[src/rtl/ddr_init_seq_pkg.sv]
// Shared DDR4 init definitions: FSM states, MR indices, command encodings,
// output pin bundle and default JEDEC-style timing values in controller cycles.
package ddr_init_seq_pkg;

  localparam int unsigned ADDR_W = 18;
  localparam int unsigned CNT_W  = 16;

  localparam int unsigned T_RST_DEF = 20;
  localparam int unsigned T_CKE_DEF = 50;
  localparam int unsigned T_XPR_DEF = 10;
  localparam int unsigned T_MRD_DEF = 8;
  localparam int unsigned T_MOD_DEF = 24;
  localparam int unsigned T_ZQ_DEF  = 64;

  typedef enum logic [2:0] {
    RST_HOLD, CKE_WAIT, XPR_WAIT, MRS_ISSUE, MRS_WAIT, ZQ_ISSUE, ZQ_WAIT, DONE
  } init_state_e;

  typedef enum logic [2:0] {
    MR0 = 3'd0, MR1 = 3'd1, MR2 = 3'd2, MR3 = 3'd3, MR4 = 3'd4, MR5 = 3'd5, MR6 = 3'd6
  } mr_idx_e;

  typedef struct packed {
    logic cs_n;
    logic act_n;
    logic ras_n;
    logic cas_n;
    logic we_n;
  } cmd_t;

  localparam cmd_t CMD_DES  = cmd_t'(5'b11111);
  localparam cmd_t CMD_MRS  = cmd_t'(5'b01000);
  localparam cmd_t CMD_ZQCL = cmd_t'(5'b01110);

  typedef struct packed {
    logic              dimm_rst_n;
    logic              cke;
    cmd_t              cmd;
    logic [1:0]        bg;
    logic [1:0]        ba;
    logic [ADDR_W-1:0] addr;
    logic              init_done;
  } ddr_pins_t;

  localparam ddr_pins_t PINS_RST = '{
    dimm_rst_n: 1'b0, cke: 1'b0, cmd: CMD_DES, bg: 2'b00, ba: 2'b00,
    addr: '0, init_done: 1'b0
  };

  // Issue slot (0..6) to mode register: MR3, MR6, MR5, MR4, MR2, MR1, MR0.
  function automatic mr_idx_e mr_of_pos(input logic [2:0] pos);
    case (pos)
      3'd0:    return MR3;
      3'd1:    return MR6;
      3'd2:    return MR5;
      3'd3:    return MR4;
      3'd4:    return MR2;
      3'd5:    return MR1;
      default: return MR0;
    endcase
  endfunction

endpackage

[src/rtl/ddr_mr_encode.sv]
// Combinational mapper from mode-register index to {bg, ba, addr} opcode,
// with the opcode fields fixed by the latency/burst/preamble parameters.
module ddr_mr_encode
  import ddr_init_seq_pkg::*;
#(
  parameter int         CAS_DLY      = 4,
  parameter int         WR_DLY       = 10,
  parameter int         AL_DLY       = 0,
  parameter logic [1:0] BURST_LENGTH = 2'b00,
  parameter logic       W_PRE        = 1'b1,
  parameter logic       R_PRE        = 1'b1
) (
  input  mr_idx_e           mr_idx_i,
  output logic [1:0]        bg_c,
  output logic [1:0]        ba_c,
  output logic [ADDR_W-1:0] addr_c
);

  localparam logic       AL_LEGAL = (AL_DLY == 0) || (AL_DLY == CAS_DLY - 1) ||
                                    (AL_DLY == CAS_DLY - 2);
  localparam logic [1:0] AL_CODE  = (AL_DLY == 0)           ? 2'b00 :
                                    (AL_DLY == CAS_DLY - 1) ? 2'b01 :
                                    (AL_DLY == CAS_DLY - 2) ? 2'b10 : 2'b00;
  localparam logic [2:0] CAS_CODE = 3'(CAS_DLY);
  localparam logic [2:0] WR_CODE  = 3'(WR_DLY - 9);

  logic [2:0] idx;
  assign idx = mr_idx_i;

  always_comb begin
    addr_c = '0;
    bg_c   = {1'b0, idx[2]};
    ba_c   = idx[1:0];
    case (mr_idx_i)
      MR0: begin
        addr_c[1:0] = BURST_LENGTH;
        addr_c[6:4] = CAS_CODE;
      end
      MR1: begin
        addr_c[0]   = 1'b1;
        addr_c[4:3] = AL_CODE;
      end
      MR2: addr_c[5:3] = WR_CODE;
      MR4: begin
        addr_c[11] = R_PRE;
        addr_c[12] = W_PRE;
      end
      default: ;
    endcase
  end

  // An unsupported additive latency falls back to AL=0; flag it when MR1 is formed.
  always_comb begin
    if (mr_idx_i == MR1) begin
      assert (AL_LEGAL) else $warning("ddr_mr_encode: illegal AL_DLY, MR1 AL encoded as 00");
    end
  end

endmodule

[src/rtl/ddr_init_seq.sv]
// DDR4 power-up sequencer: reset/CKE timing, seven MRS writes, one ZQCL,
// then init_done. One down-counter times every wait; all pins are registered.
module ddr_init_seq
  import ddr_init_seq_pkg::*;
#(
  parameter int          CAS_DLY      = 4,
  parameter int          WR_DLY       = 10,
  parameter int          AL_DLY       = 0,
  parameter logic [1:0]  BURST_LENGTH = 2'b00,
  parameter logic        W_PRE        = 1'b1,
  parameter logic        R_PRE        = 1'b1,
  parameter int unsigned T_RST        = T_RST_DEF,
  parameter int unsigned T_CKE        = T_CKE_DEF,
  parameter int unsigned T_XPR        = T_XPR_DEF,
  parameter int unsigned T_MRD        = T_MRD_DEF,
  parameter int unsigned T_MOD        = T_MOD_DEF,
  parameter int unsigned T_ZQ         = T_ZQ_DEF
) (
  input  logic              i_cpu_ck,
  input  logic              reset_n,
  output logic              dimm_rst_n,
  output logic              cke,
  output logic              cs_n,
  output logic              act_n,
  output logic              ras_n,
  output logic              cas_n,
  output logic              we_n,
  output logic [1:0]        bg,
  output logic [1:0]        ba,
  output logic [ADDR_W-1:0] addr,
  output logic              init_done
);

  localparam logic [2:0] POS_MR0  = 3'd6;
  localparam logic [2:0] POS_DONE = 3'd7;

  init_state_e       state_q, state_d;
  logic [CNT_W-1:0]  cnt_q, cnt_d;
  logic [2:0]        pos_q, pos_d;
  logic              armed_q, armed_d;
  ddr_pins_t         pins_q, pins_d;

  logic [1:0]        enc_bg, enc_ba;
  logic [ADDR_W-1:0] enc_addr;
  logic [CNT_W-1:0]  cnt_dec;

  ddr_mr_encode #(
    .CAS_DLY      (CAS_DLY),
    .WR_DLY       (WR_DLY),
    .AL_DLY       (AL_DLY),
    .BURST_LENGTH (BURST_LENGTH),
    .W_PRE        (W_PRE),
    .R_PRE        (R_PRE)
  ) u_mr_encode (
    .mr_idx_i (mr_of_pos(pos_d)),
    .bg_c     (enc_bg),
    .ba_c     (enc_ba),
    .addr_c   (enc_addr)
  );

  assign cnt_dec = (cnt_q == '0) ? '0 : cnt_q - CNT_W'(1);

  // Next state / counter; the MRS spacing and T_MOD are timed from the issue cycle.
  always_comb begin
    state_d = state_q;
    cnt_d   = cnt_dec;
    pos_d   = pos_q;
    armed_d = armed_q;
    case (state_q)
      RST_HOLD: begin
        if (!armed_q) begin
          cnt_d   = CNT_W'(T_RST - 1);
          armed_d = 1'b1;
        end else if (cnt_q == '0) begin
          state_d = CKE_WAIT;
          cnt_d   = CNT_W'(T_CKE - 1);
        end
      end
      CKE_WAIT: if (cnt_q == '0) begin
        state_d = XPR_WAIT;
        cnt_d   = CNT_W'(T_XPR - 1);
      end
      XPR_WAIT: if (cnt_q == '0) begin
        state_d = MRS_ISSUE;
        cnt_d   = CNT_W'(T_MRD - 1);
      end
      MRS_ISSUE: begin
        state_d = MRS_WAIT;
        pos_d   = pos_q + 3'd1;
      end
      MRS_WAIT: if (cnt_q == '0) begin
        if (pos_q == POS_DONE) begin
          state_d = ZQ_ISSUE;
          cnt_d   = CNT_W'(T_ZQ - 1);
        end else begin
          state_d = MRS_ISSUE;
          cnt_d   = (pos_q == POS_MR0) ? CNT_W'(T_MOD - 1) : CNT_W'(T_MRD - 1);
        end
      end
      ZQ_ISSUE: state_d = ZQ_WAIT;
      ZQ_WAIT:  if (cnt_q == '0) state_d = DONE;
      DONE:     cnt_d = '0;
    endcase
  end

  // Pin values for the upcoming state, registered below.
  always_comb begin
    pins_d            = PINS_RST;
    pins_d.dimm_rst_n = (state_d != RST_HOLD);
    pins_d.cke        = (state_d != RST_HOLD) && (state_d != CKE_WAIT);
    pins_d.init_done  = (state_d == DONE);
    if (state_d == MRS_ISSUE) begin
      pins_d.cmd  = CMD_MRS;
      pins_d.bg   = enc_bg;
      pins_d.ba   = enc_ba;
      pins_d.addr = enc_addr;
    end else if (state_d == ZQ_ISSUE) begin
      pins_d.cmd      = CMD_ZQCL;
      pins_d.addr[10] = 1'b1;
    end
  end

  always_ff @(posedge i_cpu_ck or negedge reset_n) begin
    if (!reset_n) begin
      state_q <= RST_HOLD;
      cnt_q   <= '0;
      pos_q   <= '0;
      armed_q <= 1'b0;
      pins_q  <= PINS_RST;
    end else begin
      state_q <= state_d;
      cnt_q   <= cnt_d;
      pos_q   <= pos_d;
      armed_q <= armed_d;
      pins_q  <= pins_d;
    end
  end

  assign dimm_rst_n = pins_q.dimm_rst_n;
  assign cke        = pins_q.cke;
  assign cs_n       = pins_q.cmd.cs_n;
  assign act_n      = pins_q.cmd.act_n;
  assign ras_n      = pins_q.cmd.ras_n;
  assign cas_n      = pins_q.cmd.cas_n;
  assign we_n       = pins_q.cmd.we_n;
  assign bg         = pins_q.bg;
  assign ba         = pins_q.ba;
  assign addr       = pins_q.addr;
  assign init_done  = pins_q.init_done;

endmodule
[config.mk]
export PLATFORM = asap7
export DESIGN_NAME = ddr_init_seq
export DESIGN_NICKNAME = d
export VERILOG_FILES = /design/src/rtl/ddr_init_seq_pkg.sv /design/src/rtl/ddr_mr_encode.sv /design/src/rtl/ddr_init_seq.sv
export SDC_FILE = /design/constraint.sdc
export NUM_CORES = 1
export LEC_CHECK = 0
export ABC_CLOCK_PERIOD_IN_PS = 380
export BUFFER_PORTS_ARGS = -buffer_cell BUFx3_ASAP7_75t_R
export CAP_MARGIN = 0
export CORE_MARGIN = 1.5
export CORE_UTILIZATION = 58
export CORNER = TC
export CTS_CLUSTER_SIZE = 25
export DETAILED_ROUTE_END_ITERATION = 10
export PLACE_DENSITY = 0.88
export REMOVE_ABC_BUFFERS = 1
export SYNTH_ARGS = -nofsm -noshare
export SYNTH_HDL_FRONTEND = slang
export SYNTH_SLANG_ARGS = --single-unit
[constraint.sdc]
# times in ps, capacitances in fF
create_clock -name i_cpu_ck -period 380 [get_ports i_cpu_ck]
set_input_delay 38 -clock i_cpu_ck [delete_from_list [all_inputs] [get_ports i_cpu_ck]]
set_output_delay 38 -clock i_cpu_ck [all_outputs]
set_load 2 [all_outputs]
Word level (Yosys, flattened, before mapping):

Cells that the tools add are included.

* register bits after elaboration: 53
* logic and storage cells: 73
* bits of input ports: 2
* output and inout bits: 30

* muxes and demuxes: 29
* add/sub/neg operators: 2
* eq/ne operators: 21
* reductions and logical operators: 6

Operators by type and width (number)
* two-way mux 16 bit: 6
* case mux 16 bit (5 select lines): 1
* == test 3 bit (second input constant): 11
* two-way mux 3 bit: 8
* case mux 3 bit (7 select lines): 1
* == test 3 x 2 -> 1 bit (second input constant): 6
* case mux 3 bit (6 select lines): 1
* zero test 16 bit: 1
* subtractor 16 x 1 -> 16 bit (second input constant): 1
* two-way mux 5 bit: 3
* two-way mux 10 bit: 1
* == test 3 x 1 -> 1 bit (second input constant): 3
* zero test 3 bit: 3
* two-way mux 7 bit: 1
* two-way mux 6 bit: 1
* two-way mux 1 bit: 5
* adder 3 x 1 -> 3 bit (second input constant): 1
* != test 3 x 1 -> 1 bit (second input constant): 1
* nonzero test 3 bit: 1
* two-way mux 2 bit: 1
* logical AND 1 bit: 1

Longest topological paths before layout:

Gate-level depths: netlist (run 1).

* word-level depth: 7
* gate-level depth with buffers: 7
* gate-level depth less buffers: 6

Hierarchy:

A second synthesis (run 1) with hierarchy kept.

* cells, all modules: 267
* area total of the unflattened synthesis: 38.156 sq um

Modules (own cells, without submodules)
* ddr_init_seq: cells an instance 240, seq. area each 18.954 sq um, area an instance 36.217 sq um, instances 1
* ddr_mr_encode: cells an instance 27, seq. area each 0.000 sq um, area an instance 1.939 sq um, instances 1

Worst setup path before layout (run 1):

OpenSTA, ideal clock, no wires.

* path kind: register to register
* start point: register cnt_q[0]
* end point: register pins_q, in the netlist addr[3]
* setup time: 21.7 ps
* period minus slack after synthesis: 297.1 ps
* buffers on the path: 1
* required time: 358.3 ps
* stages on the path, launching flop included: 7
* arrival time: 275.4 ps
* slack: 82.9 ps
* path through: DFFASRHQNx1 > BUFx6f > AND5x2 > AND3x2 > AND5x1 > OA211x2 > AND4x2

RTL lines
* from (decl): RTL line ddr_init_seq.sv:38 `logic [CNT_W-1:0] cnt_q, cnt_d;`
* from (signal assigned): RTL line ddr_init_seq.sv:132 `cnt_q <= cnt_d;`
* to (signal assigned): RTL line ddr_init_seq.sv:135 `pins_q <= pins_d;`
* to (decl): RTL line ddr_init_seq.sv:41 `ddr_pins_t pins_q, pins_d;`

==> qor.json, run 1 <==
{
  "min_period": {"value": 315.7, "unit": "ps"},
  "die_height": {"value": 10.20, "unit": "um"},
  "syn_to_final_growth": {"value": 14.63, "unit": "%"},
  "power.leakage": {"value": 30.10, "unit": "nW"},
  "drtAntennaViolNets": {"value": 0},
  "hold_path_class": {"value": "input pin to async pin"},
  "fin_cells": {"value": 319},
  "cts_num_sinks": {"value": 36},
  "timing.final.hold_violations": {"value": 0},
  "detailed_place.area": {"value": 33.71, "unit": "um2"},
  "maxSlewViolCount": {"value": 0},
  "die_area": {"value": 104.1, "unit": "um2"},
  "internal_power": {"value": 0.09573, "unit": "mW"},
  "grt_use_total": {"value": 0.06305},
  "drc": {"value": 0},
  "fin_tns_setup": {"value": 0, "unit": "ps"},
  "p_comb_frac": {"value": 0.050},
  "grt_overflow_total": {"value": 0},
  "chipWidth": {"value": 10.20, "unit": "um"},
  "switching_power": {"value": 0.04392, "unit": "mW"},
  "critical_path.startpoint_type": {"value": "flop"},
  "insertedDiodeCount": {"value": 0},
  "port_buffers": {"value": 17},
  "timing_worst_setup_path_type": {"value": "flop to flop"},
  "path_cells": {"value": "AND5x2 -> AND3x2 -> AND5x1 -> OA211x2 -> AND4x2"},
  "drtPass1Iterations": {"value": 3},
  "sequential_power_share": {"value": 0.483},
  "core.rowCount": {"value": 26},
  "route.m4.wl": {"value": 36, "unit": "um"},
  "cts_repair_resize_count": {"value": 0},
  "fin_area": {"value": 34.50, "unit": "um2"},
  "placed_cells": {"value": 310},
  "clock.fmax": {"value": 3168, "unit": "MHz"},
  "crit_buf_inv": {"value": 0},
  "setup-violations-final": {"value": 0},
  "gp_congestion": {"value": 0.5086},
  "synth.area.top_cells": {"value": "DFFASRHQNx1_ASAP7_75t_R, OA21x2_ASAP7_75t_R, BUFx2_ASAP7_75t_R, AND3x1_ASAP7_75t_R, AND2x2_ASAP7_75t_R"},
  "worstPathMaxFanout": {"value": 8},
  "cpLargestDelayFamily": {"value": "simple AND/OR/NAND/NOR gates"},
  "layout_setup_ws": {"value": 64.35, "unit": "ps"},
  "critPathRequiredTime": {"value": 416, "unit": "ps"},
  "finalCoreUtilization": {"value": 0.6842},
  "grt_start_max_net_pins": {"value": 37},
  "detail_route.wirelength.m2": {"value": 180, "unit": "um"},
  "timing.clock.skew": {"value": 5.465, "unit": "ps"},
  "synth_top_cell_by_area": {"value": "DFFASRHQNx1_ASAP7_75t_R"},
  "final_net_count": {"value": 268},
  "m3_wirelength": {"value": 273, "unit": "um"},
  "outcome": {"value": "complete, no violations"},
  "synth-seq-area-share": {"value": 0.4535},
  "final_layout_size_suffix_gt1_frac": {"value": 0.3408},
  "cts-buffers-inserted": {"value": 5},
  "fill_cells": {"value": 281},
  "clock_tree_from_tritoncts": {"value": "done"},
  "h_tree_lvls": {"value": 2},
  "power.density": {"value": 4049, "unit": "nW/um2"},
  "num_vias": {"value": 2076},
  "finalCritPeriodShare": {"value": 0.8307},
  "clockRootBuffer": {"value": "BUFx2_ASAP7_75t_R"},
  "synth_area_per_cell": {"value": 0.1413, "unit": "um2"},
  "power_frac_clock": {"value": 0.467},
  "synthesis.area": {"value": 30.09, "unit": "um2"},
  "grt_setup_unrepaired": {"value": "false"},
  "grt_first_pass_wirelength": {"value": 835, "unit": "um"},
  "report.power.total": {"value": 0.1397, "unit": "mW"},
  "holdWs": {"value": 5.774, "unit": "ps"},
  "fp.coreArea": {"value": 50.42, "unit": "um2"},
  "yosysWarnings": {"value": 1},
  "post-synth-top-area-fraction": {"value": 0.4535},
  "routed_wirelength": {"value": 512, "unit": "um"},
  "post-place-ws": {"value": 68.46, "unit": "ps"},
  "timing.max_cap.violations": {"value": 0},
  "critical_path.max_stage_delay": {"value": 81, "unit": "ps"},
  "tightestPinTransition": {"value": 111.5, "unit": "ps"},
  "crit_path_end_kind": {"value": "flop"},
  "clock_latency": {"value": 54, "unit": "ps"},
  "drt_iter0_drc": {"value": 46},
  "first_global_vias": {"value": 1878},
  "num_io_pins": {"value": 32},
  "irDropWorstVdd": {"value": 1.209, "unit": "mV"},
  "synth.ff_latch_count": {"value": 36},
  "synth_cell_types": {"value": 31},
  "routed.top_layer": {"value": "M5"},
  "synthesis.instances": {"value": 213},
  "via_per_inst": {"value": 6.508},
  "power_switching_share": {"value": 0.3144},
  "timing.slew.headroom": {"value": 0.6516},
  "worst_setup_hold_path_clk_slew": {"value": 35, "unit": "ps"},
  "initial_core_util": {"value": 0.5969},
  "slowest_stage": {"value": "DFFASRHQNx1_ASAP7_75t_R"},
  "cp_data_arrival_time": {"value": 352, "unit": "ps"},
  "max-clock-path-buffers": {"value": 2},
  "average_wire_per_cell_in_the_routed_design": {"value": 1.605, "unit": "um"},
  "hpwlAfterDp": {"value": 379.5, "unit": "um"}
}
cells by family (layout without fill, tap and decap cells):
logic type | after synthesis | after routing | synth area share
AOI/OAI and AO/OA | 44 | 44 | 0.1604
buffers and inverters | 49 | 55 | 0.09738
DFF | 36 | 36 | 0.4535
other | 2 | 50 | 0.002907
and+or+nand+nor | 74 | 74 | 0.2432
xor gates and xnor gates | 8 | 8 | 0.04264
area by class of cell:
type / count / area, um2 / area share
tie cells: 50 / 2.187 / 0.06340
clock inverters: 1 / 0.07290 / 0.002113
multi-input cells: 126 / 13.43 / 0.3893
inverters: 25 / 1.094 / 0.03170
well taps: 52 / 1.516 / 0.04396
repair buffers: 22 / 1.910 / 0.05537
clock buffers: 7 / 0.6415 / 0.01860
flip-flops and latches: 36 / 13.65 / 0.3956
placed cells by master, fill, tap and decap left out:
cell type and count:
NAND2x1_ASAP7_75t_R 4, AOI21x1_ASAP7_75t_R 5, AND5x2_ASAP7_75t_R 2, TIELOx1_ASAP7_75t_R 13
XNOR2x2_ASAP7_75t_R 7, AND4x1_ASAP7_75t_R 5, AO22x1_ASAP7_75t_R 1, OR4x1_ASAP7_75t_R 1
DFFASRHQNx1_ASAP7_75t_R 36, OR5x1_ASAP7_75t_R 1, OA211x2_ASAP7_75t_R 7, AOI221x1_ASAP7_75t_R 1
INVx1_ASAP7_75t_R 25, OA22x2_ASAP7_75t_R 3, INVx3_ASAP7_75t_R 1, BUFx3_ASAP7_75t_R 21
NOR2x1_ASAP7_75t_R 11, AND3x2_ASAP7_75t_R 1, OR2x2_ASAP7_75t_R 3, OA21x2_ASAP7_75t_R 18
XOR2x2_ASAP7_75t_R 1, AND2x2_ASAP7_75t_R 14, TIEHIx1_ASAP7_75t_R 37, AND5x1_ASAP7_75t_R 3
AND4x2_ASAP7_75t_R 5, NOR3x1_ASAP7_75t_R 1, BUFx10_ASAP7_75t_R 1, AO32x1_ASAP7_75t_R 1
BUFx2_ASAP7_75t_R 7, AND3x1_ASAP7_75t_R 16, AO21x1_ASAP7_75t_R 8, OR3x1_ASAP7_75t_R 7
synth_stat cells:
cell	instances
DFFASRHQNx1_ASAP7_75t_R	36
INVx1_ASAP7_75t_R	25
BUFx2_ASAP7_75t_R	22
OA21x2_ASAP7_75t_R	18
AND3x1_ASAP7_75t_R	16
AND2x2_ASAP7_75t_R	14
NOR2x1_ASAP7_75t_R	11
AO21x1_ASAP7_75t_R	8
OA211x2_ASAP7_75t_R	7
OR3x1_ASAP7_75t_R	7
XNOR2x2_ASAP7_75t_R	7
AND4x1_ASAP7_75t_R	5
AND4x2_ASAP7_75t_R	5
AOI21x1_ASAP7_75t_R	5
NAND2x1_ASAP7_75t_R	4
AND5x1_ASAP7_75t_R	3
OA22x2_ASAP7_75t_R	3
OR2x2_ASAP7_75t_R	3
AND5x2_ASAP7_75t_R	2
AND3x2_ASAP7_75t_R	1
AO22x1_ASAP7_75t_R	1
AO32x1_ASAP7_75t_R	1
AOI221x1_ASAP7_75t_R	1
BUFx3_ASAP7_75t_R	1
BUFx6f_ASAP7_75t_R	1
NOR3x1_ASAP7_75t_R	1
OR4x1_ASAP7_75t_R	1
OR5x1_ASAP7_75t_R	1
TIEHIx1_ASAP7_75t_R	1
TIELOx1_ASAP7_75t_R	1
XOR2x2_ASAP7_75t_R	1
state kept, by name, indices dropped and copies added (netlist names):
name        flops
init_done       1
ba              2
cke             1
dimm_rst_n      1
addr            5
armed_q         1
cnt_q          16
pos_q           3
bg              1
cas_n           1
state_q         3
cs_n            1
final timing paths:
| check | to | from | slack, ps | cells after the start |
|---|---|---|---|---|
| worst max-delay path | addr[3] | cnt_q[1] | 64 | 5 |
| worst min-delay path | armed_q | reset_n | 6 | 2 |
| worst max register to register | addr[3] | cnt_q[1] | 64 | 5 |
| worst min register to register | cnt_q[7] | cnt_q[7] | 79 | 2 |
| max in group asynchronous | cas_n | reset_n | 317 | 2 |
| min in group i_cpu_ck | cnt_q[7] | cnt_q[7] | 79 | 2 |
metal layers:
layer	up-vias	GRT usage
M1	767	-
M2	1159	0.1360
M3	116	0.1296
M4	34	0.01712
M5	0	0.02434
M6	0	0
M7	-	0
power groups by stage:
stage          logic [mW]  registers, mW  clock network, mW
4_1_cts           0.00681         0.0674             0.0664
6_report          0.00704         0.0674             0.0652
2_1_floorplan     0.00429         0.0699                  0
3_5_place_dp      0.00663         0.0699                  0
5_1_grt           0.00776         0.0673             0.0694
3_3_place_gp      0.00660         0.0699                  0
what timing repair did:
item / CTS / global route
hold endpoints to repair: 34 / 0
hold buffers: 1 / 0
setup buffers: 0 / 0
Power figures use the tool's default switching activity.
==> inputs of run 2 (changes only) <==
--- a/config.mk
+++ b/config.mk
@@ -5,7 +5,7 @@
 export SDC_FILE = /design/constraint.sdc
 export NUM_CORES = 1
 export LEC_CHECK = 0
-export ABC_CLOCK_PERIOD_IN_PS = 380
+export ABC_CLOCK_PERIOD_IN_PS = 325
 export BUFFER_PORTS_ARGS = -buffer_cell BUFx3_ASAP7_75t_R
 export CAP_MARGIN = 0
 export CORE_MARGIN = 1.5
==> constraint.sdc (replaced) <==
# times in ps, capacitances in fF
create_clock -name i_cpu_ck -period 325 [get_ports i_cpu_ck]
set_input_delay 32.5 -clock i_cpu_ck [delete_from_list [all_inputs] [get_ports i_cpu_ck]]
set_output_delay 32.5 -clock i_cpu_ck [all_outputs]
set_load 2 [all_outputs]
==> qor.json, run 2 (synthesis gave the netlist of run 1 again) <==
{
  "registers.top_by_ff_count": {"value": "cnt_q"},
  "outcome": {"value": "complete, no violations"},
  "mostFrequentLayoutCells": {"value": "TIEHIx1_ASAP7_75t_R, DFFASRHQNx1_ASAP7_75t_R, INVx1_ASAP7_75t_R"},
  "finalCoreUtilization": {"value": 0.6923},
  "grt_first_pass_wirelength": {"value": 796, "unit": "um"},
  "maxSlewViolCount": {"value": 0},
  "initial_core_util": {"value": 0.5969},
  "internal_power": {"value": 0.1308, "unit": "mW"},
  "cts_hold_buffers_added": {"value": 1},
  "insertedDiodeCount": {"value": 0},
  "timing.rr.end": {"value": "addr[3]"},
  "p_comb_frac": {"value": 0.045},
  "cp_data_arrival_time": {"value": 339, "unit": "ps"},
  "timing.max_cap.violations": {"value": 0},
  "worst-r2r-cell-count": {"value": 5},
  "num_vias": {"value": 2081},
  "drtAntennaViolNets": {"value": 0},
  "routed_wirelength": {"value": 492, "unit": "um"},
  "setup-violations-final": {"value": 0},
  "hold_path_class": {"value": "input pin to async pin"},
  "cts_num_sinks": {"value": 36},
  "reg2reg_setup_slack": {"value": 23, "unit": "ps"},
  "switching_power": {"value": 0.04993, "unit": "mW"},
  "h_tree_lvls": {"value": 2},
  "die_area": {"value": 104.1, "unit": "um2"},
  "tightestPinTransition": {"value": 110.5, "unit": "ps"},
  "grt_setup_unrepaired": {"value": "false"},
  "core.rowCount": {"value": 26},
  "power_switching_share": {"value": 0.2762},
  "port_buffers": {"value": 17},
  "average_wire_per_cell_in_the_routed_design": {"value": 1.533, "unit": "um"},
  "detailed_place.area": {"value": 33.88, "unit": "um2"},
  "crit_path_end_kind": {"value": "flop"},
  "cts-buffers-inserted": {"value": 5},
  "postCtsSetupBuffers": {"value": 0},
  "timing.slew.headroom": {"value": 0.6548},
  "route.m4.wl": {"value": 35, "unit": "um"},
  "grt_overflow_total": {"value": 0},
  "critical_path.startpoint_type": {"value": "flop"},
  "grt_use_total": {"value": 0.05930},
  "placed_cells": {"value": 312},
  "fin_cells": {"value": 321},
  "fp.coreArea": {"value": 50.42, "unit": "um2"},
  "critPathRequiredTime": {"value": 362, "unit": "ps"},
  "worstPathMaxFanout": {"value": 8},
  "die_height": {"value": 10.20, "unit": "um"},
  "grt_start_max_net_pins": {"value": 37},
  "min_period": {"value": 302.4, "unit": "ps"},
  "m3_wirelength": {"value": 258, "unit": "um"},
  "fin_tns_setup": {"value": 0, "unit": "ps"},
  "fill_cells": {"value": 273},
  "gp_congestion": {"value": 0.5118},
  "max-clock-path-buffers": {"value": 2},
  "clock_latency": {"value": 53, "unit": "ps"},
  "final_net_count": {"value": 270},
  "routed.top_layer": {"value": "M5"},
  "holdWs": {"value": 2.201, "unit": "ps"},
  "sequential_power_share": {"value": 0.436},
  "timing.clock.skew": {"value": 5.765, "unit": "ps"},
  "cts_repair_resize_count": {"value": 0},
  "clock_tree_from_tritoncts": {"value": "done"},
  "num_io_pins": {"value": 32},
  "irDropWorstVdd": {"value": 2.113, "unit": "mV"},
  "fin_area": {"value": 34.90, "unit": "um2"},
  "finalCritPeriodShare": {"value": 0.9305},
  "detail_route.wirelength.m2": {"value": 176, "unit": "um"},
  "regToRegStartpoint": {"value": "cnt_q[3]"},
  "via_per_inst": {"value": 6.483},
  "clockRootBuffer": {"value": "BUFx2_ASAP7_75t_R"},
  "drtPass1Iterations": {"value": 4},
  "drt_iter0_drc": {"value": 58},
  "worst_setup_hold_path_clk_slew": {"value": 32, "unit": "ps"},
  "power.leakage": {"value": 30.91, "unit": "nW"},
  "final_layout_size_suffix_gt1_frac": {"value": 0.3457},
  "layout.cells.most_common": {"value": "TIEHIx1_ASAP7_75t_R"},
  "first_global_vias": {"value": 1791},
  "power.density": {"value": 5178, "unit": "nW/um2"},
  "timing.final.hold_violations": {"value": 0},
  "hpwlAfterDp": {"value": 370.2, "unit": "um"},
  "power_frac_clock": {"value": 0.518},
  "largest_reg_flops": {"value": 16},
  "syn_to_final_growth": {"value": 15.99, "unit": "%"},
  "chipWidth": {"value": 10.20, "unit": "um"},
  "clock.fmax": {"value": 3307, "unit": "MHz"},
  "timing_worst_setup_path_type": {"value": "flop to flop"},
  "drc": {"value": 0}
}
## run 2: worst max path at each step
stage,depth (start not counted),start,to
2_1_floorplan,5,cnt_q[0],addr[3]
3_3_place_gp,5,cnt_q[3],addr[3]
3_5_place_dp,5,cnt_q[3],addr[3]
4_1_cts,5,cnt_q[3],addr[3]
5_1_grt,5,cnt_q[3],addr[3]
6_report,5,cnt_q[3],addr[3]
## run 2: cell type report
cell class | count | area (um2) | area share
inverter | 25 | 1.094 | 0.03133
tap | 52 | 1.516 | 0.04344
multi-input combinational | 126 | 13.43 | 0.3847
clock buffer | 8 | 0.9477 | 0.02715
sequential | 36 | 13.65 | 0.3910
timing repair buffer | 24 | 2.085 | 0.05973
tie | 50 | 2.187 | 0.06266
## run 2: power groups by stage
stage	registers [mW]	logic (mW)	clock network, mW
floorplan	0.0818	0.00501	0
global placement	0.0818	0.00769	0
detailed placement	0.0818	0.00774	0
CTS	0.0788	0.00795	0.0946
global route	0.0788	0.00900	0.0979
finish	0.0788	0.00821	0.0937
## run 2: per-stage QoR
stage	total power [mW]	setup WS [ps]
finish	0.1807	22.58
global route	0.1857	16.64
CTS	0.1814	23.97
detailed placement	0.08951	27.66
global placement	0.08946	32.38
floorplan	0.08679	19.79
## run 2: worst max-delay path, cell delays in order, from the launching register on
cell and delay [ps]:
DFFASRHQNx1_ASAP7_75t_R 72, AND5x2_ASAP7_75t_R 52, AND3x2_ASAP7_75t_R 37, AND5x1_ASAP7_75t_R 46
OA211x2_ASAP7_75t_R 40, AND4x2_ASAP7_75t_R 38
## run 2: routing by layer
layer  vias to the layer above  GRT usage
M7                           -          0
M4                          34    0.01513
M2                        1124     0.1347
M3                         152     0.1189
M6                           0          0
M1                         771          -
M5                           0    0.02063
==> inputs of run 3 (changes only) <==
--- a/config.mk
+++ b/config.mk
@@ -7,13 +7,12 @@
 export LEC_CHECK = 0
 export ABC_CLOCK_PERIOD_IN_PS = 325
 export BUFFER_PORTS_ARGS = -buffer_cell BUFx3_ASAP7_75t_R
-export CAP_MARGIN = 0
 export CORE_MARGIN = 1.5
 export CORE_UTILIZATION = 58
 export CORNER = TC
 export CTS_CLUSTER_SIZE = 25
 export DETAILED_ROUTE_END_ITERATION = 10
-export PLACE_DENSITY = 0.88
+export PLACE_DENSITY = 0.9
 export REMOVE_ABC_BUFFERS = 1
 export SYNTH_ARGS = -nofsm -noshare
 export SYNTH_HDL_FRONTEND = slang
==> qor.json, run 3 (synthesis gave the netlist of run 1 again) <==
{
  "globalRoutem4Util": {"value": 0.01831},
  "port_buffers": {"value": 17},
  "grt_overflow_total": {"value": 0},
  "fp.coreArea": {"value": 50.42, "unit": "um2"},
  "cpLargestDelayFamily": {"value": "simple AND/OR/NAND/NOR gates"},
  "maxSlewViolCount": {"value": 0},
  "average_wire_per_cell_in_the_routed_design": {"value": 1.578, "unit": "um"},
  "report.power.total": {"value": 0.1591, "unit": "mW"},
  "worstPathMaxFanout": {"value": 8},
  "drc": {"value": 0},
  "clock.fmax": {"value": 3326, "unit": "MHz"},
  "cts-buffers-inserted": {"value": 5},
  "crit_buf_inv": {"value": 0},
  "global_route.peak_usage_layer": {"value": "M2"},
  "placed_cells": {"value": 312},
  "cts_hold_buffers_added": {"value": 1},
  "grt_use_total": {"value": 0.06315},
  "fin_tns_setup": {"value": 0, "unit": "ps"},
  "postCtsSetupBuffers": {"value": 0},
  "outcome": {"value": "complete, no violations"},
  "globalRoutem2Util": {"value": 0.1348},
  "routed_wirelength": {"value": 505, "unit": "um"},
  "irDropWorstVdd": {"value": 1.622, "unit": "mV"},
  "worst-r2r-cell-count": {"value": 5},
  "grt_first_pass_wirelength": {"value": 828, "unit": "um"},
  "die_height": {"value": 10.20, "unit": "um"},
  "timing_worst_setup_path_type": {"value": "flop to flop"},
  "chipWidth": {"value": 10.20, "unit": "um"},
  "grt_setup_unrepaired": {"value": "false"},
  "timing.rr.end": {"value": "addr[3]"},
  "power.leakage": {"value": 30.43, "unit": "nW"},
  "timing.final.hold_violations": {"value": 0},
  "cts_num_sinks": {"value": 36},
  "reg2reg_setup_slack": {"value": 24, "unit": "ps"},
  "gp_congestion": {"value": 0.5114},
  "cp_data_arrival_time": {"value": 336, "unit": "ps"},
  "num_vias": {"value": 2006},
  "finalCritPeriodShare": {"value": 0.9250},
  "insertedDiodeCount": {"value": 0},
  "grt_start_max_net_pins": {"value": 37},
  "clock_tree_from_tritoncts": {"value": "done"},
  "die_area": {"value": 104.1, "unit": "um2"},
  "max-clock-path-buffers": {"value": 2},
  "critPathRequiredTime": {"value": 360, "unit": "ps"},
  "power.density": {"value": 4598, "unit": "nW/um2"},
  "slowest_stage": {"value": "DFFASRHQNx1_ASAP7_75t_R"},
  "min_period": {"value": 300.6, "unit": "ps"},
  "worst_setup_hold_path_clk_slew": {"value": 31, "unit": "ps"},
  "num_io_pins": {"value": 32},
  "crit_path_end_kind": {"value": "flop"},
  "detail_route.wirelength.m2": {"value": 190, "unit": "um"},
  "drtPass1Iterations": {"value": 2},
  "grtUsagem3": {"value": 0.1302},
  "route.m4.wl": {"value": 35, "unit": "um"},
  "fin_cells": {"value": 320},
  "h_tree_lvls": {"value": 2},
  "syn_to_final_growth": {"value": 14.97, "unit": "%"},
  "first_global_vias": {"value": 1847},
  "regToRegStartpoint": {"value": "cnt_q[3]"},
  "tightestPinTransition": {"value": 120.8, "unit": "ps"},
  "hold_path_class": {"value": "input pin to async pin"},
  "path_cells": {"value": "AND5x2 -> AND3x2 -> AND5x1 -> OA211x2 -> AND4x2"},
  "final_net_count": {"value": 270},
  "drt_iter0_drc": {"value": 45},
  "registers.top_by_ff_count": {"value": "cnt_q"},
  "mostFrequentLayoutCells": {"value": "TIEHIx1_ASAP7_75t_R, DFFASRHQNx1_ASAP7_75t_R, INVx1_ASAP7_75t_R"},
  "drtAntennaViolNets": {"value": 0},
  "m3_wirelength": {"value": 260, "unit": "um"},
  "clockRootBuffer": {"value": "BUFx2_ASAP7_75t_R"},
  "clock_latency": {"value": 52, "unit": "ps"},
  "final_layout_size_suffix_gt1_frac": {"value": 0.3433},
  "via_per_inst": {"value": 6.269},
  "hpwlAfterDp": {"value": 389.9, "unit": "um"},
  "core.rowCount": {"value": 26},
  "cts_repair_resize_count": {"value": 0},
  "largest_reg_flops": {"value": 16},
  "initial_core_util": {"value": 0.5969},
  "critical_path.startpoint_type": {"value": "flop"},
  "timing.clock.skew": {"value": 4.475, "unit": "ps"},
  "timing.max_cap.violations": {"value": 0},
  "timing.slew.headroom": {"value": 0.6223},
  "critical_path.max_stage_delay": {"value": 72, "unit": "ps"},
  "setup-violations-final": {"value": 0},
  "layout.cells.most_common": {"value": "TIEHIx1_ASAP7_75t_R"},
  "holdWs": {"value": 0.2282, "unit": "ps"}
}
[run 3: per-layer routing]
| metal | vias to the layer above | share of wire |
|---|---|---|
| M1 | 770 | - |
| M2 | 1103 | 0.38 |
| M3 | 110 | 0.51 |
| M4 | 23 | 0.069 |
| M5 | 0 | 0.038 |
| M6 | 0 | 0 |
| M7 | - | 0 |
[run 3: area by class of cell]
cell class,count,area [um2]
tap,52,1.516
tie,50,2.187
sequential,36,13.65
multi-input combinational,126,13.43
timing repair buffer,24,2.085
clock buffer,7,0.6415
fill,292,15.82
inverter,25,1.094
[run 3: through the flow]
stage / area [um2] / worst slack [ps] / utilization
floorplan: 30.36 / 19.79 / -
global placement: 33.88 / 32.66 / 0.6721
detailed placement: 33.88 / 28.60 / 0.6721
CTS: 34.60 / 24.44 / 0.6862
global route: 34.60 / 17.79 / 0.6862
finish: 34.60 / 24.38 / 0.6862
[run 3: how the worst max path moves through the flow]
stage              from      end  slack, ps  cells after the start
2_1_floorplan  cnt_q[0]  addr[3]         20                      5
3_3_place_gp   cnt_q[3]  addr[3]         33                      5
3_5_place_dp   cnt_q[3]  addr[3]         29                      5
4_1_cts        cnt_q[3]  addr[3]         24                      5
5_1_grt        cnt_q[3]  addr[3]         18                      5
6_report       cnt_q[3]  addr[3]         24                      5
[run 3: where the power goes]
| part | switching (mW) | internal, mW | total [mW] |
|---|---|---|---|
| Sequential | 0 | 0.0789 | 0.0789 |
| Combinational | 0.00782 | 0.000405 | 0.00825 |
| Clock | 0.0404 | 0.0315 | 0.0719 |
[run 3: worst register-to-register path: cells and delay by family (launching register included)]
kind	cells	stage delay (ps)
flip-flops	1	72
AO/OA/AOI/OAI	1	40
AND/OR/NAND/NOR	4	173
